===== config.mk =====
export PLATFORM = ihp-sg13g2
export DESIGN_NAME = memory_bus_arbiter_flat
export DESIGN_NICKNAME = d
export VERILOG_FILES = /design/src/rtl/memory_bus_arbiter_if.sv /design/src/rtl/memory_bus_arbiter.sv /design/src/flat_wrapper.sv
export SDC_FILE = /design/constraint.sdc
export NUM_CORES = 1
export LEC_CHECK = 0
export ABC_AREA = 1
export BUFFER_PORTS_ARGS = -buffer_cell sg13g2_buf_2
export CAP_MARGIN = 15
export CORE_MARGIN = 30
export CORE_UTILIZATION = 40
export DETAILED_ROUTE_END_ITERATION = 10
export PLACE_DENSITY = 0.73
export RECOVER_POWER = 25
export SYNTH_ARGS = -nofsm -noshare
export SYNTH_HDL_FRONTEND = slang
export SYNTH_SLANG_ARGS = --single-unit

===== constraint.sdc =====
create_clock -name clk -period 1.2 [get_ports clk]
set_input_delay 0.24 -clock clk [delete_from_list [all_inputs] [get_ports clk]]
set_output_delay 0.24 -clock clk [all_outputs]
set_load 0.1 [all_outputs]

===== src/rtl/memory_bus_arbiter_if.sv =====
// Purpose : bundles the CPU, loader and RAM-side signals of the memory bus arbiter.
// Latency : none (wiring only).
// Backpr. : req/ack handshake; a requester holds req until it sees its ack.
//
// Signals
//   cpu_req/cpu_we/cpu_address/cpu_data_in -> arbiter ; cpu_data_out/cpu_ack <- arbiter
//   ldr_req/ldr_address/ldr_data           -> arbiter ; ldr_ack              <- arbiter
//   ram_address/ram_data_in/ram_write_enable <- arbiter ; ram_data_out -> arbiter
//   busy, prot_fault                       <- arbiter status
// Modports: slave = the arbiter, master = everything around it (requesters and RAM).
interface memory_bus_arbiter_if #(
  parameter int unsigned ADDR_WIDTH = 14
);
  logic                  cpu_req;
  logic                  cpu_we;
  logic [ADDR_WIDTH-1:0] cpu_address;
  logic [7:0]            cpu_data_in;
  logic [7:0]            cpu_data_out;
  logic                  cpu_ack;

  logic                  ldr_req;
  logic [ADDR_WIDTH-1:0] ldr_address;
  logic [7:0]            ldr_data;
  logic                  ldr_ack;

  logic [ADDR_WIDTH-1:0] ram_address;
  logic [7:0]            ram_data_in;
  logic [7:0]            ram_data_out;
  logic                  ram_write_enable;

  logic                  busy;
  logic                  prot_fault;

  modport slave (
    input  cpu_req, cpu_we, cpu_address, cpu_data_in,
    output cpu_data_out, cpu_ack,
    input  ldr_req, ldr_address, ldr_data,
    output ldr_ack,
    output ram_address, ram_data_in, ram_write_enable,
    input  ram_data_out,
    output busy, prot_fault
  );

  modport master (
    output cpu_req, cpu_we, cpu_address, cpu_data_in,
    input  cpu_data_out, cpu_ack,
    output ldr_req, ldr_address, ldr_data,
    input  ldr_ack,
    input  ram_address, ram_data_in, ram_write_enable,
    output ram_data_out,
    input  busy, prot_fault
  );
endinterface


===== src/rtl/memory_bus_arbiter.sv =====
// Purpose : arbitrates the 8008 block RAM between the CPU (rd/wr) and the UART loader (wr only).
// Latency : write ack 1 cycle after the sampling edge, read ack READ_LATENCY+2 cycles after it.
// Backpr. : one transaction at a time; requests seen while busy wait until IDLE (no queueing).
//
// Ports
//   clk      - system clock, rising edge
//   reset_n  - asynchronous active-low reset; abandons any transaction without an ack
//   bus      - memory_bus_arbiter_if.slave: CPU and loader handshakes, RAM port, busy, prot_fault
// Optional feature: define MEM_PROTECT_EN to block CPU writes below ROM_TOP (sticky prot_fault).
// Loader has fixed priority over the CPU. READ_LATENCY legal range is 1..7.
module memory_bus_arbiter #(
  parameter int unsigned           ADDR_WIDTH   = 14,
  parameter int unsigned           READ_LATENCY = 2,
  parameter logic [ADDR_WIDTH-1:0] ROM_TOP      = 14'h0400
) (
  input  logic                clk,
  input  logic                reset_n,
  memory_bus_arbiter_if.slave bus
);

`ifdef MEM_PROTECT_EN
  localparam bit PROTECT_EN = 1'b1;
`else
  localparam bit PROTECT_EN = 1'b0;
`endif

  typedef enum logic [1:0] {
    IDLE      = 2'd0,
    WRITE     = 2'd1,
    READ_WAIT = 2'd2,
    READ_DONE = 2'd3
  } state_t;

  state_t                state_q;
  logic [ADDR_WIDTH-1:0] addr_q;
  logic [7:0]            wdat_q;
  logic                  we_q;
  logic [2:0]            cnt_q;
  logic                  cpu_ack_q;
  logic                  ldr_ack_q;
  logic [7:0]            rdat_q;
  logic                  busy_q;
  logic                  fault_q;

  logic ldr_win;
  logic cpu_win;
  logic wr_blocked;

  // Loader always wins; the CPU only gets the RAM on cycles the loader is quiet.
  assign ldr_win    = bus.ldr_req;
  assign cpu_win    = bus.cpu_req & ~bus.ldr_req;
  // A blocked CPU write still walks through WRITE and acks, it just never strobes the RAM.
  assign wr_blocked = PROTECT_EN && cpu_win && bus.cpu_we && (bus.cpu_address < ROM_TOP);

  // Every output comes straight from a flop, so acks and the write strobe are set on the
  // edge that enters the state in which they are visible.
  always_ff @(posedge clk or negedge reset_n) begin
    if (!reset_n) begin
      state_q   <= IDLE;
      addr_q    <= '0;
      wdat_q    <= '0;
      we_q      <= 1'b0;
      cnt_q     <= '0;
      cpu_ack_q <= 1'b0;
      ldr_ack_q <= 1'b0;
      rdat_q    <= '0;
      busy_q    <= 1'b0;
      fault_q   <= 1'b0;
    end else begin
      cpu_ack_q <= 1'b0;
      ldr_ack_q <= 1'b0;
      we_q      <= 1'b0;
      case (state_q)
        IDLE: begin
          if (ldr_win) begin
            addr_q    <= bus.ldr_address;
            wdat_q    <= bus.ldr_data;
            we_q      <= 1'b1;
            ldr_ack_q <= 1'b1;
            busy_q    <= 1'b1;
            state_q   <= WRITE;
          end else if (cpu_win) begin
            addr_q <= bus.cpu_address;
            wdat_q <= bus.cpu_data_in;
            busy_q <= 1'b1;
            if (bus.cpu_we) begin
              we_q      <= ~wr_blocked;
              cpu_ack_q <= 1'b1;
              state_q   <= WRITE;
              if (wr_blocked) begin
                fault_q <= 1'b1;
              end
            end else begin
              // Counter reaches 0 after READ_LATENCY-1 decrements; READ_DONE then
              // samples the RAM exactly READ_LATENCY edges after the address went out.
              cnt_q   <= 3'(READ_LATENCY - 1);
              state_q <= READ_WAIT;
            end
          end
        end
        WRITE: begin
          busy_q  <= 1'b0;
          state_q <= IDLE;
        end
        READ_WAIT: begin
          if (cnt_q == '0) begin
            state_q <= READ_DONE;
          end else begin
            cnt_q <= cnt_q - 3'd1;
          end
        end
        READ_DONE: begin
          rdat_q    <= bus.ram_data_out;
          cpu_ack_q <= 1'b1;
          busy_q    <= 1'b0;
          state_q   <= IDLE;
        end
        default: begin
          busy_q  <= 1'b0;
          state_q <= IDLE;
        end
      endcase
    end
  end

  assign bus.ram_address      = addr_q;
  assign bus.ram_data_in      = wdat_q;
  assign bus.ram_write_enable = we_q;
  assign bus.cpu_ack          = cpu_ack_q;
  assign bus.ldr_ack          = ldr_ack_q;
  assign bus.cpu_data_out     = rdat_q;
  assign bus.busy             = busy_q;
  assign bus.prot_fault       = fault_q;

endmodule


===== src/flat_wrapper.sv =====
// flat-port wrapper written by rule: the top's interface ports become plain ports
module memory_bus_arbiter_flat 
#(
  parameter int unsigned           ADDR_WIDTH   = 14,
  parameter int unsigned           READ_LATENCY = 2,
  parameter logic [ADDR_WIDTH-1:0] ROM_TOP      = 14'h0400
)
  (clk, reset_n, bus_cpu_req, bus_cpu_we, bus_cpu_address, bus_cpu_data_in, bus_cpu_data_out, bus_cpu_ack, bus_ldr_req, bus_ldr_address, bus_ldr_data, bus_ldr_ack, bus_ram_address, bus_ram_data_in, bus_ram_write_enable, bus_ram_data_out, bus_busy, bus_prot_fault);
  memory_bus_arbiter_if #(.ADDR_WIDTH(ADDR_WIDTH)) bus_i ();
  input  logic clk;
  input  logic reset_n;
  input wire logic [$bits(bus_i.cpu_req)-1:0] bus_cpu_req;
  input wire logic [$bits(bus_i.cpu_we)-1:0] bus_cpu_we;
  input wire logic [$bits(bus_i.cpu_address)-1:0] bus_cpu_address;
  input wire logic [$bits(bus_i.cpu_data_in)-1:0] bus_cpu_data_in;
  output wire logic [$bits(bus_i.cpu_data_out)-1:0] bus_cpu_data_out;
  output wire logic [$bits(bus_i.cpu_ack)-1:0] bus_cpu_ack;
  input wire logic [$bits(bus_i.ldr_req)-1:0] bus_ldr_req;
  input wire logic [$bits(bus_i.ldr_address)-1:0] bus_ldr_address;
  input wire logic [$bits(bus_i.ldr_data)-1:0] bus_ldr_data;
  output wire logic [$bits(bus_i.ldr_ack)-1:0] bus_ldr_ack;
  output wire logic [$bits(bus_i.ram_address)-1:0] bus_ram_address;
  output wire logic [$bits(bus_i.ram_data_in)-1:0] bus_ram_data_in;
  output wire logic [$bits(bus_i.ram_write_enable)-1:0] bus_ram_write_enable;
  input wire logic [$bits(bus_i.ram_data_out)-1:0] bus_ram_data_out;
  output wire logic [$bits(bus_i.busy)-1:0] bus_busy;
  output wire logic [$bits(bus_i.prot_fault)-1:0] bus_prot_fault;
  assign bus_i.cpu_req = bus_cpu_req;
  assign bus_i.cpu_we = bus_cpu_we;
  assign bus_i.cpu_address = bus_cpu_address;
  assign bus_i.cpu_data_in = bus_cpu_data_in;
  assign bus_cpu_data_out = bus_i.cpu_data_out;
  assign bus_cpu_ack = bus_i.cpu_ack;
  assign bus_i.ldr_req = bus_ldr_req;
  assign bus_i.ldr_address = bus_ldr_address;
  assign bus_i.ldr_data = bus_ldr_data;
  assign bus_ldr_ack = bus_i.ldr_ack;
  assign bus_ram_address = bus_i.ram_address;
  assign bus_ram_data_in = bus_i.ram_data_in;
  assign bus_ram_write_enable = bus_i.ram_write_enable;
  assign bus_i.ram_data_out = bus_ram_data_out;
  assign bus_busy = bus_i.busy;
  assign bus_prot_fault = bus_i.prot_fault;
  memory_bus_arbiter #(.ADDR_WIDTH(ADDR_WIDTH), .READ_LATENCY(READ_LATENCY), .ROM_TOP(ROM_TOP)) u_core (.clk(clk), .reset_n(reset_n), .bus(bus_i));
endmodule

==> results by group, run 1 <==
Route
  – Via count: about 1600
  – Detail Route Antenna Nets: 0
  – Drt pass-1 iters: 4
  – DR vias/cell: 5.238
  – DRT iter0 DRCs: 35
  – Residual DRC: 0
  – DR WL/cell: roughly 27 um
  – Detailed-route wire length: 8106 um

Timing
  – Unrepaired setup endpoints after global routing: no
  – Final Max Tran Viols: 0
  – Tmin final: 0.9901 ns
  – Worst slew margin: 0.9089
  – Slew @ Worst Pin: 0.2284 ns
  – Pins over their fanout limit: 0
  – Worst clock skew: 0.003589 ns
  – Setup TNS: 0 ns
  – Final hold viol count: 0
  – Final Setup Violations: 0
  – Final period util: 0.8251
  – Fmax: approximately 1000 MHz

Global route
  – Vias in the first global route: between 1500 and 2000
  – Initial antenna violation count: 0
  – Largest net degree at the start of global routing: 9
  – GR Util All Layers: 0.04671
  – First-pass GRT wire length: 11780 um
  – GRT Residual Overflow: 0

Yosys
  – Most frequent cells after synthesis: dfrbpq_1 (39), nand2b_1 (24), o21ai_1 (22), a21oi_2 (21), nor2_2 (18)
  – Area contributors post-synth: dfrbpq_1 (54%), a21oi_2 (8.5%), nand2b_1 (6.1%)
  – Mapped Cells: 188
  – Seq cells post-synth: 39
  – Mapped Nets: 245
  – Most common cell in the synthesized netlist: dfrbpq_1
  – Cell taking the most area after synthesis: dfrbpq_1
  – Synth top area share: 0.5359
  – Register area share after synthesis: 0.5359
  – Post-synth cell types: 23
  – Post-synthesis instance area: 3565 um^2
  – Yosys synthesis warning count: 1
  – Synth Area per Inst: between 15 and 20 um^2
  – Most common flop cell mapped by yosys: dfrbpq_1

Clock tree
  – CTS tree: built
  – Post-CTS setup buffers: 0
  – Worst-path clk slew: 0.04 ns
  – CTS Buf Count: 9
  – Root Buffer: buf_4
  – Worst-Skew Late Latency: roughly 0.22 ns
  – H-tree levels: 3
  – CTS-repair resized insts: 0
  – Clock tree sinks: 39
  – Clock buffer depth: 2
  – Hold Buf Count CTS: 0

Layout
  – Area Growth Syn to Fin: 26.00%
  – Final net count: ~360
  – Antenna Cells: 0
  – Final Core Density: 0.5264
  – Ratio of cells with drive above 1 in the final layout: 0.4899

Setup path
  – Crit-path slowest cell: buf_1
  – Crit-path max cell delay: ~0.23 ns
  – WS Path Type: reg2reg
  – Startpoint Class: register
  – Worst Setup End Kind: register
  – Arrival time of the worst setup path: 1.09 ns
  – Critical-path cell list: nor2_2 -> inv_2 -> a21oi_2 -> buf_1 -> nor2_2 -> a21oi_2
  – Reg2Reg Setup Slack: 0.21 ns
  – Worst endpoint required time: between 1 and 1.5 ns
  – CP max FO: 7

Die
  – Ports: 92
  – Row count: 24
  – Initial core utilization: 0.4177
  – Core Footprint: about 8500 um^2
  – Chip width: 154.4 um
  – Full die area: 23840 um^2
  – Tapcells: 0
  – Die height: 154.4 um

Place
  – GP Congestion: 0.5366
  – Port Buf Inserts: 90
  – DPL Wire Length: 6804 um

Pwr
  – Worst VDD drop: 11.89 mV
  – Power density of the placed cells: 1448 nW/um^2
  – Leakage: approximately 280 nW

Run status
  – Status: finished, final reports clean

Run
  – Max-cap viol count: 0

Min path
  – Hold Crit Class: in2reg
kinds of logic (layout without fill, tap and decap cells):
family          count (synthesis)  in the layout  synth area share
flops                          39             39            0.5359
other cells                     1              1          0.002036
compound gates                 47             47            0.1527
simple gates                   74             74            0.1888
mux                             8              8           0.04071
buf+inv                        19            129           0.07990
metal layers:
metal / vias up / share of wire / GRT usage / wire length [um]
Metal1: 880 / - / - / -
Metal2: 677 / 0.51 / 0.1104 / 4163
Metal3: 4 / 0.49 / 0.07971 / 3940
Metal4: 0 / 0.00025 / 0 / 2
Metal5: - / 0 / 0 / 0
through the flow:
stage | area, um^2 | setup slack [ns] | total power, mW | hold slack [ns] | instances
2_1_floorplan | 3565 | 0.4085 | 5.425 | 0.2839 | 188
3_3_place_gp | 4358 | 0.1660 | 5.985 | 0.2924 | 288
3_5_place_dp | 4358 | 0.1197 | 6.014 | 0.2942 | 288
4_1_cts | 4494 | 0.1955 | 6.589 | 0.2010 | 298
5_1_grt | 4492 | 0.1281 | 6.786 | 0.1943 | 298
6_report | 4492 | 0.2099 | 6.506 | 0.2060 | 298
worst max-delay path: cells and delay by family (launching register included):
kind            cells  cell delay, ns
compound gates      2            0.19
simple gates        2            0.18
buf+inv             2            0.28
flops               1            0.22
registers in the layout, summed over array words and instances (netlist names):
signal,flops
u_core.bus.ram_address,14
u_core.bus.ram_data_in,8
u_core.state_q,2
u_core.bus.ram_write_enable,1
u_core.cnt_q,3
u_core.bus.ldr_ack,1
u_core.bus.cpu_ack,1
u_core.bus.cpu_data_out,8
u_core.bus.busy,1
cell type report:
| cell class | instances | area (um^2) |
|---|---|---|
| clock buffers | 9 | 130.6 |
| multi-input cells | 129 | 1363 |
| clock inverters | 1 | 5.443 |
| flip-flops and latches | 39 | 1911 |
| inverters | 7 | 41.73 |
| fillers | 500 | 4042 |
| tie cells | 1 | 7.258 |
| repair buffers | 112 | 1034 |
worst paths after layout:
check / startpoint / end / cells after the start
min: bus_ram_data_out[5] / u_core.bus.cpu_data_out[5]$_DFFE_PN0P_ / 2
min in group asynchronous: reset_n / u_core.bus.cpu_data_out[3]$_DFFE_PN0P_ / 1
max in group asynchronous: reset_n / u_core.bus.ram_address[7]$_DFFE_PN0P_ / 2
max reg2reg: u_core.state_q[1]$_DFFE_PN0P_ / u_core.bus.ram_address[7]$_DFFE_PN0P_ / 6
min reg2reg: u_core.bus.ram_address[0]$_DFFE_PN0P_ / u_core.bus.ram_address[0]$_DFFE_PN0P_ / 2
max: u_core.state_q[1]$_DFFE_PN0P_ / u_core.bus.ram_address[7]$_DFFE_PN0P_ / 6
cell usage in the layout (no fill, tap or decap):
master	instances
a21o_1	1
a21oi_1	3
a21oi_2	21
buf_1	17
buf_2	91
buf_4	10
buf_8	3
dfrbpq_1	39
inv_1	6
inv_2	2
mux2_1	8
nand2_1	14
nand2_2	1
nand2b_1	24
nand3_1	4
nand4_1	2
nor2_1	7
nor2_2	18
nor3_1	3
nor4_1	1
o21ai_1	22
tielo	1
power by group:
group | switching, mW | internal, mW | total (mW)
Clock | 0.285 | 0.277 | 0.562
Sequential | 0.212 | 2.53 | 2.74
Combinational | 2.43 | 0.770 | 3.20
Total | 2.93 | 3.57 | 6.51
(Power assumes the default switching activity.)
==> run 2: changes to the inputs <==
--- a/config.mk
+++ b/config.mk
@@ -11,7 +11,7 @@
 export CORE_MARGIN = 30
 export CORE_UTILIZATION = 40
 export DETAILED_ROUTE_END_ITERATION = 10
-export PLACE_DENSITY = 0.73
+export PLACE_DENSITY = 0.76
 export RECOVER_POWER = 25
 export SYNTH_ARGS = -nofsm -noshare
 export SYNTH_HDL_FRONTEND = slang
==> constraint.sdc (replaced) <==
create_clock -name clk -period 0.85 [get_ports clk]
set_input_delay 0.17 -clock clk [delete_from_list [all_inputs] [get_ports clk]]
set_output_delay 0.17 -clock clk [all_outputs]
set_load 0.1 [all_outputs]
==> run 2 against run 1 <==
Compared with the run above:
- register-to-register slack lost 0.19 ns
- highest routed layer unchanged
- core utilization grew 4.6 points
- count of clock-buffer cells in the layout is the same
- critical endpoint is now u_core.bus.ram_data_in[4]$_DFFE_PN0P_
- critical path type unchanged
- combinational power grew 59%
- die area is the same
==> results by group, run 2 (synthesis gave the netlist of run 1 again) <==
Run status
  – Status: finished, final reports clean (unchanged)

Pwr
  – Worst VDD drop: 14.25 mV (was 11.89 mV)
  – Leakage: 267.9 nW (was 279.5 nW)
  – Power density of the placed cells: 2005 nW/um^2 (was 1448 nW/um^2)
  – Design Power: 9.788 mW (was 6.506 mW)

Route
  – DRT iter0 DRCs: 50 (was 35)
  – Detailed-route wire length: 8645 um (was 8106 um)
  – Via count: 1615 (was 1561)
  – DRT Metal2 WL: 4383 um (was 4163 um)
  – Detail Route Antenna Nets: 0 (unchanged)
  – Drt pass-1 iters: 4 (unchanged)
  – DR vias/cell: 5.278 (was 5.238)
  – Length of routed Metal4 wiring: 93 um (was 2 um)
  – Metal3 wire length: 4168 um (was 3940 um)
  – Residual DRC: 0 (unchanged)
  – DR WL/cell: 28.25 um (was 27.20 um)

Timing
  – Unrepaired setup endpoints after global routing: yes (was no)
  – Worst clock skew: 0.004793 ns (was 0.003589 ns)
  – Final period util: 0.9711 (was 0.8251)
  – Hold slack: 0.1346 ns (was 0.2060 ns)
  – Tmin final: 0.8254 ns (was 0.9901 ns)
  – Fmax: 1211 MHz (was 1010 MHz)
  – Worst slew margin: 0.9085 (was 0.9089)
  – Final hold viol count: 0 (unchanged)
  – Final Setup Violations: 0 (unchanged)
  – Pins over their fanout limit: 0 (unchanged)
  – Final Max Tran Viols: 0 (unchanged)
  – Slew @ Worst Pin: 0.2294 ns (was 0.2284 ns)
  – Worst setup margin: 0.02456 ns (was 0.2099 ns)

Layout
  – Final Core Density: 0.5721 (was 0.5264)
  – Ratio of cells with drive above 1 in the final layout: 0.5294 (was 0.4899)
  – Number of flip-flops in the largest register: 14 (unchanged)
  – Filler cells: 461 (was 500)
  – Antenna Cells: 0 (unchanged)
  – Finished Layout Cells: 306 (was 298)
  – Most frequent cells in the layout: buf_2 (66), dfrbpq_1 (37), buf_4 (33) (was buf_2 (91), dfrbpq_1 (39), nand2b_1 (24))
  – Final net count: 364 (was 356)
  – Area Growth Syn to Fin: 36.95% (was 26.00%)
  – Commonest non-fill, non-tap cell in the layout: buf_2 (unchanged)

Global route
  – Vias in the first global route: 1719 (was 1685)
  – GR Util All Layers: 0.04758 (was 0.04671)
  – Initial antenna violation count: 0 (unchanged)
  – Largest net degree at the start of global routing: 9 (unchanged)
  – First-pass GRT wire length: 11840 um (was 11780 um)
  – GRT Residual Overflow: 0 (unchanged)

Place
  – Port Buf Inserts: 90 (unchanged)
  – Placed insts: 294 (was 288)
  – GP Congestion: 0.5436 (was 0.5366)
  – DPL Wire Length: 7087 um (was 6804 um)
  – Pre-CTS setup slack: -0.01035 ns (was 0.1197 ns)

Setup path
  – Startpoint Class: register (unchanged)
  – Worst endpoint required time: 0.96 ns (was 1.30 ns)
  – Arrival time of the worst setup path: 0.93 ns (was 1.09 ns)
  – Worst Setup End Kind: register (unchanged)
  – WS Path Type: reg2reg (unchanged)
  – CP max FO: 8 (was 7)
  – R2R cell count: 7 (was 6)

Die
  – Ports: 92 (unchanged)
  – Initial core utilization: 0.4177 (unchanged)
  – Full die area: 23840 um^2 (unchanged)
  – Chip width: 154.4 um (unchanged)
  – Tapcells: 0 (unchanged)
  – Die height: 154.4 um (unchanged)
  – Core Footprint: 8535 um^2 (unchanged)
  – Row count: 24 (unchanged)

Min path
  – Hold depth: 2 (unchanged)
  – Hold Crit Class: in2reg (unchanged)

Clock tree
  – CTS tree: built (unchanged)
  – H-tree levels: 3 (unchanged)
  – Root Buffer: buf_4 (unchanged)
  – Clock tree sinks: 39 (unchanged)
  – Hold Buf Count CTS: 0 (unchanged)
  – Clock buffer depth: 2 (unchanged)
  – Worst-Skew Late Latency: 0.23 ns (was 0.22 ns)
  – Worst-path clk slew: 0.04 ns (about the same)
  – CTS Buf Count: 9 (unchanged)

Run
  – Max-cap viol count: 0 (unchanged)
[run 2: power breakdown]
group	total [mW]	internal (mW)	switching [mW]
Sequential	3.89	3.58	0.313
Clock	0.797	0.391	0.406
Combinational	5.10	1.56	3.55
Total	9.79	5.52	4.26
[run 2: routing by layer]
| layer | global-route usage | share of wire |
|---|---|---|
| Metal4 | 0 | 0.011 |
| Metal3 | 0.08470 | 0.48 |
| Metal2 | 0.1079 | 0.51 |
| Metal5 | 0 | 0 |
[run 2: layout make-up]
cell class / count / area, um^2 / area share
Sequential cell: 39 / 1914 / 0.3920
Multi-Input combinational cell: 129 / 1370 / 0.2806
Clock inverter: 1 / 5.443 / 0.001115
Tie cell: 1 / 7.258 / 0.001486
Timing Repair Buffer: 120 / 1410 / 0.2887
Inverter: 7 / 45.36 / 0.009290
Clock buffer: 9 / 130.6 / 0.02676
[run 2: metrics by stage]
step                instance area [um^2]  setup TNS [ns]
finish                              4883               0
global route                        4883         -0.1746
CTS                                 4727               0
detailed placement                  4590        -0.01735
global placement                    4590               0
floorplan                           3565               0
[run 2: final timing paths]
path / startpoint / endpoint / slack (ns)
min in group asynchronous: reset_n / u_core.bus.cpu_ack$_DFF_PN0_ / 0.25
max in group asynchronous: reset_n / u_core.bus.ram_address[0]$_DFFE_PN0P_ / 0.30
worst max-delay path: u_core.state_q[1]$_DFFE_PN0P_ / u_core.bus.ram_data_in[4]$_DFFE_PN0P_ / 0.02
worst min register to register: u_core.bus.ram_address[0]$_DFFE_PN0P_ / u_core.bus.ram_address[0]$_DFFE_PN0P_ / 0.31
worst max register to register: u_core.state_q[1]$_DFFE_PN0P_ / u_core.bus.ram_data_in[4]$_DFFE_PN0P_ / 0.02
worst min-delay path: bus_ram_data_out[7] / u_core.bus.cpu_data_out[7]$_DFFE_PN0P_ / 0.13
[run 2: what timing repair did]
item,in CTS,in global routing
setup endpoints to repair,0,51
gates resized for setup,0,30
setup buffers,0,2
[run 2: critical path: stages (launching register included)]
cell and delay (ns):
dfrbpq_2 0.19, nor2_2 0.07, inv_2 0.04, a21oi_2 0.10
buf_8 0.12, buf_8 0.09, nor2_2 0.04, a21oi_2 0.06
==> run 3: changes to the inputs <==
--- a/config.mk
+++ b/config.mk
@@ -6,12 +6,12 @@
 export NUM_CORES = 1
 export LEC_CHECK = 0
 export ABC_AREA = 1
-export BUFFER_PORTS_ARGS = -buffer_cell sg13g2_buf_2
+export BUFFER_PORTS_ARGS = -buffer_cell sg13g2_buf_4
 export CAP_MARGIN = 15
 export CORE_MARGIN = 30
-export CORE_UTILIZATION = 40
+export CORE_UTILIZATION = 44
 export DETAILED_ROUTE_END_ITERATION = 10
-export PLACE_DENSITY = 0.76
+export PLACE_DENSITY = 0.82
 export RECOVER_POWER = 25
 export SYNTH_ARGS = -nofsm -noshare
 export SYNTH_HDL_FRONTEND = slang
==> run 3 against run 2 <==
Compared with the run above:
- count of clock-buffer cells in the layout unchanged
- cell count increased by 4.2%
- setup slack lost 0.0023 ns
- design area rose by 8.2%
- non-clock buffer count up 13
- critical path type unchanged
- largest cell class unchanged
==> results by group, run 3 (synthesis gave the netlist of run 1 again) <==
Route
  – Detailed-route wire length: 8971 um (was 8645 um)
  – DR WL/cell: 28.12 um (was 28.25 um)
  – DR vias/cell: 5.176 (was 5.278)
  – Drt pass-1 iters: 4 (unchanged)
  – DRT iter0 DRCs: 155 (was 50)
  – Detail Route Antenna Nets: 0 (unchanged)
  – Via count: 1651 (was 1615)
  – Residual DRC: 0 (unchanged)

Setup path
  – R2R cell count: 7 (unchanged)
  – Worst endpoint required time: 0.95 ns (was 0.96 ns)
  – Worst Setup End Kind: register (unchanged)
  – Reg-to-Reg End: u_core.bus.ram_address[3]$_DFFE_PN0P_ (was u_core.bus.ram_data_in[4]$_DFFE_PN0P_)
  – CP max FO: 8 (unchanged)
  – Start of the worst register-to-register path: u_core.state_q[1]$_DFFE_PN0P_ (unchanged)
  – Startpoint Class: register (unchanged)
  – WS Path Type: reg2reg (unchanged)
  – Critical path endpoint: u_core.bus.ram_address[3]$_DFFE_PN0P_ (was u_core.bus.ram_data_in[4]$_DFFE_PN0P_)
  – Worst setup path startpoint: u_core.state_q[1]$_DFFE_PN0P_ (unchanged)
  – Arrival time of the worst setup path: 0.93 ns (about the same)
  – Reg2Reg Setup Slack: 0.02 ns (about the same)

Timing
  – Worst slew margin: 0.9069 (was 0.9085)
  – Fmax: 1208 MHz (was 1211 MHz)
  – Setup TNS: 0 ns (unchanged)
  – Hold slack: 0.1420 ns (was 0.1346 ns)
  – Tmin final: 0.8278 ns (was 0.8254 ns)
  – Worst setup margin: 0.02225 ns (was 0.02456 ns)
  – Slew @ Worst Pin: 0.2335 ns (was 0.2294 ns)
  – Final hold viol count: 0 (unchanged)
  – Pins over their fanout limit: 0 (unchanged)
  – Final Max Tran Viols: 0 (unchanged)
  – Worst clock skew: 0.004364 ns (was 0.004793 ns)
  – Unrepaired setup endpoints after global routing: yes (unchanged)
  – Final Setup Violations: 0 (unchanged)
  – Final period util: 0.9738 (was 0.9711)

Die
  – Ports: 92 (unchanged)
  – Tapcells: 0 (unchanged)
  – Core Footprint: 7804 um^2 (was 8535 um^2)
  – Die height: 150.0 um (was 154.4 um)
  – Full die area: 22500 um^2 (was 23840 um^2)
  – Row count: 23 (was 24)
  – Initial core utilization: 0.4569 (was 0.4177)
  – Chip width: 150.0 um (was 154.4 um)

Layout
  – Number of flip-flops in the largest register: 14 (unchanged)
  – Final net count: 377 (was 364)
  – Area Growth Syn to Fin: 48.24% (was 36.95%)
  – Antenna Cells: 0 (unchanged)
  – Finished Layout Cells: 319 (was 306)
  – Final instance area: 5285 um^2 (was 4883 um^2)
  – Ratio of cells with drive above 1 in the final layout: 0.5361 (was 0.5294)
  – Final Core Density: 0.6773 (was 0.5721)
  – Most frequent cells in the layout: buf_4 (102), dfrbpq_1 (38), nand2b_1 (24) (was buf_2 (66), dfrbpq_1 (37), buf_4 (33))
  – Commonest non-fill, non-tap cell in the layout: buf_4 (was buf_2)

Place
  – DPL Wire Length: 7650 um (was 7087 um)
  – Placed insts: 306 (was 294)
  – Port Buf Inserts: 90 (unchanged)
  – Placed inst area: 5073 um^2 (was 4590 um^2)
  – GP Congestion: 0.5495 (was 0.5436)
  – Pre-CTS setup slack: -0.04938 ns (was -0.01035 ns)

Run
  – Max-cap viol count: 0 (unchanged)

Pwr
  – Design Power: 10.02 mW (was 9.788 mW)
  – Power density of the placed cells: 1896 nW/um^2 (was 2005 nW/um^2)
  – Leakage: 205.7 nW (was 267.9 nW)
  – Worst VDD drop: 12.07 mV (was 14.25 mV)

Global route
  – Largest net degree at the start of global routing: 9 (unchanged)
  – First-pass GRT wire length: 12750 um (was 11840 um)
  – Vias in the first global route: 1730 (was 1719)
  – GR Util All Layers: 0.05384 (was 0.04758)
  – Initial antenna violation count: 0 (unchanged)
  – GRT Residual Overflow: 0 (unchanged)

Clock tree
  – Worst-Skew Late Latency: 0.22 ns (was 0.23 ns)
  – CTS Buf Count: 9 (unchanged)
  – CTS tree: built (unchanged)
  – Clock buffer depth: 2 (unchanged)
  – Worst-path clk slew: 0.04 ns (about the same)
  – H-tree levels: 3 (unchanged)
  – Root Buffer: buf_4 (unchanged)
  – Clock tree sinks: 39 (unchanged)

Min path
  – Hold Crit Class: in2reg (unchanged)

Run status
  – Status: finished, final reports clean (unchanged)
-- run 3: cell count changes in the layout (fill, tap and decap cells not counted), sizes merged --
cell	delta
buf	+13
-- run 3: timing repair --
| item | CTS | global route |
|---|---|---|
| gates resized for setup | 7 | 14 |
| pin swaps | 1 | 2 |
| setup buffers | 1 | 2 |
| hold buffers | 0 | 0 |
| endpoints found under the setup margin | 12 | 19 |
-- run 3: cell type report --
cell class                      instances  area [um^2]
Fill cell                             385         2518
Sequential cell                        39         1912
Timing Repair Buffer                  133         1809
Multi-Input combinational cell        129         1377
Clock buffer                            9        130.6
Inverter                                7        43.55
Tie cell                                1        7.258
Clock inverter                          1        5.443
-- run 3: routing by layer --
| metal | vias to the layer above | wire length [um] | part of all wire | GRT usage |
|---|---|---|---|---|
| Metal1 | 919 | - | - | - |
| Metal2 | 714 | 5086 | 0.57 | 0.1423 |
| Metal3 | 18 | 3828 | 0.43 | 0.08008 |
| Metal4 | 0 | 55 | 0.0061 | 0 |
| Metal5 | - | 0 | 0 | 0 |
-- run 3: worst min path at each step --
| stage | from | end | slack (ns) | cells past startpoint |
|---|---|---|---|---|
| finish | bus_ram_data_out[4] | u_core.bus.cpu_data_out[4]$_DFFE_PN0P_ | 0.14 | 2 |
| global route | bus_ram_data_out[4] | u_core.bus.cpu_data_out[4]$_DFFE_PN0P_ | 0.11 | 2 |
| CTS | bus_ram_data_out[4] | u_core.bus.cpu_data_out[4]$_DFFE_PN0P_ | 0.13 | 2 |
| detailed placement | u_core.bus.ram_address[3]$_DFFE_PN0P_ | u_core.bus.ram_address[3]$_DFFE_PN0P_ | 0.30 | 2 |
| global placement | u_core.bus.ram_address[8]$_DFFE_PN0P_ | u_core.bus.ram_address[8]$_DFFE_PN0P_ | 0.30 | 2 |
| floorplan | reset_n | u_core.bus.busy$_DFFE_PN0P_ | 0.27 | 0 |
-- run 3: critical path: stages, from the launching register on --
cell and delay, ns:
dfrbpq_2 0.19, nor2_2 0.07, inv_2 0.04, a21oi_2 0.11, buf_8 0.12, buf_2 0.10, nor2_2 0.04, a21oi_2 0.05
-- run 3: where the power goes --
part | total (mW) | switching (mW) | internal (mW)
Combinational | 5.33 | 3.58 | 1.75
Clock | 0.784 | 0.393 | 0.391
Sequential | 3.90 | 0.332 | 3.57
Total | 10.0 | 4.31 | 5.71
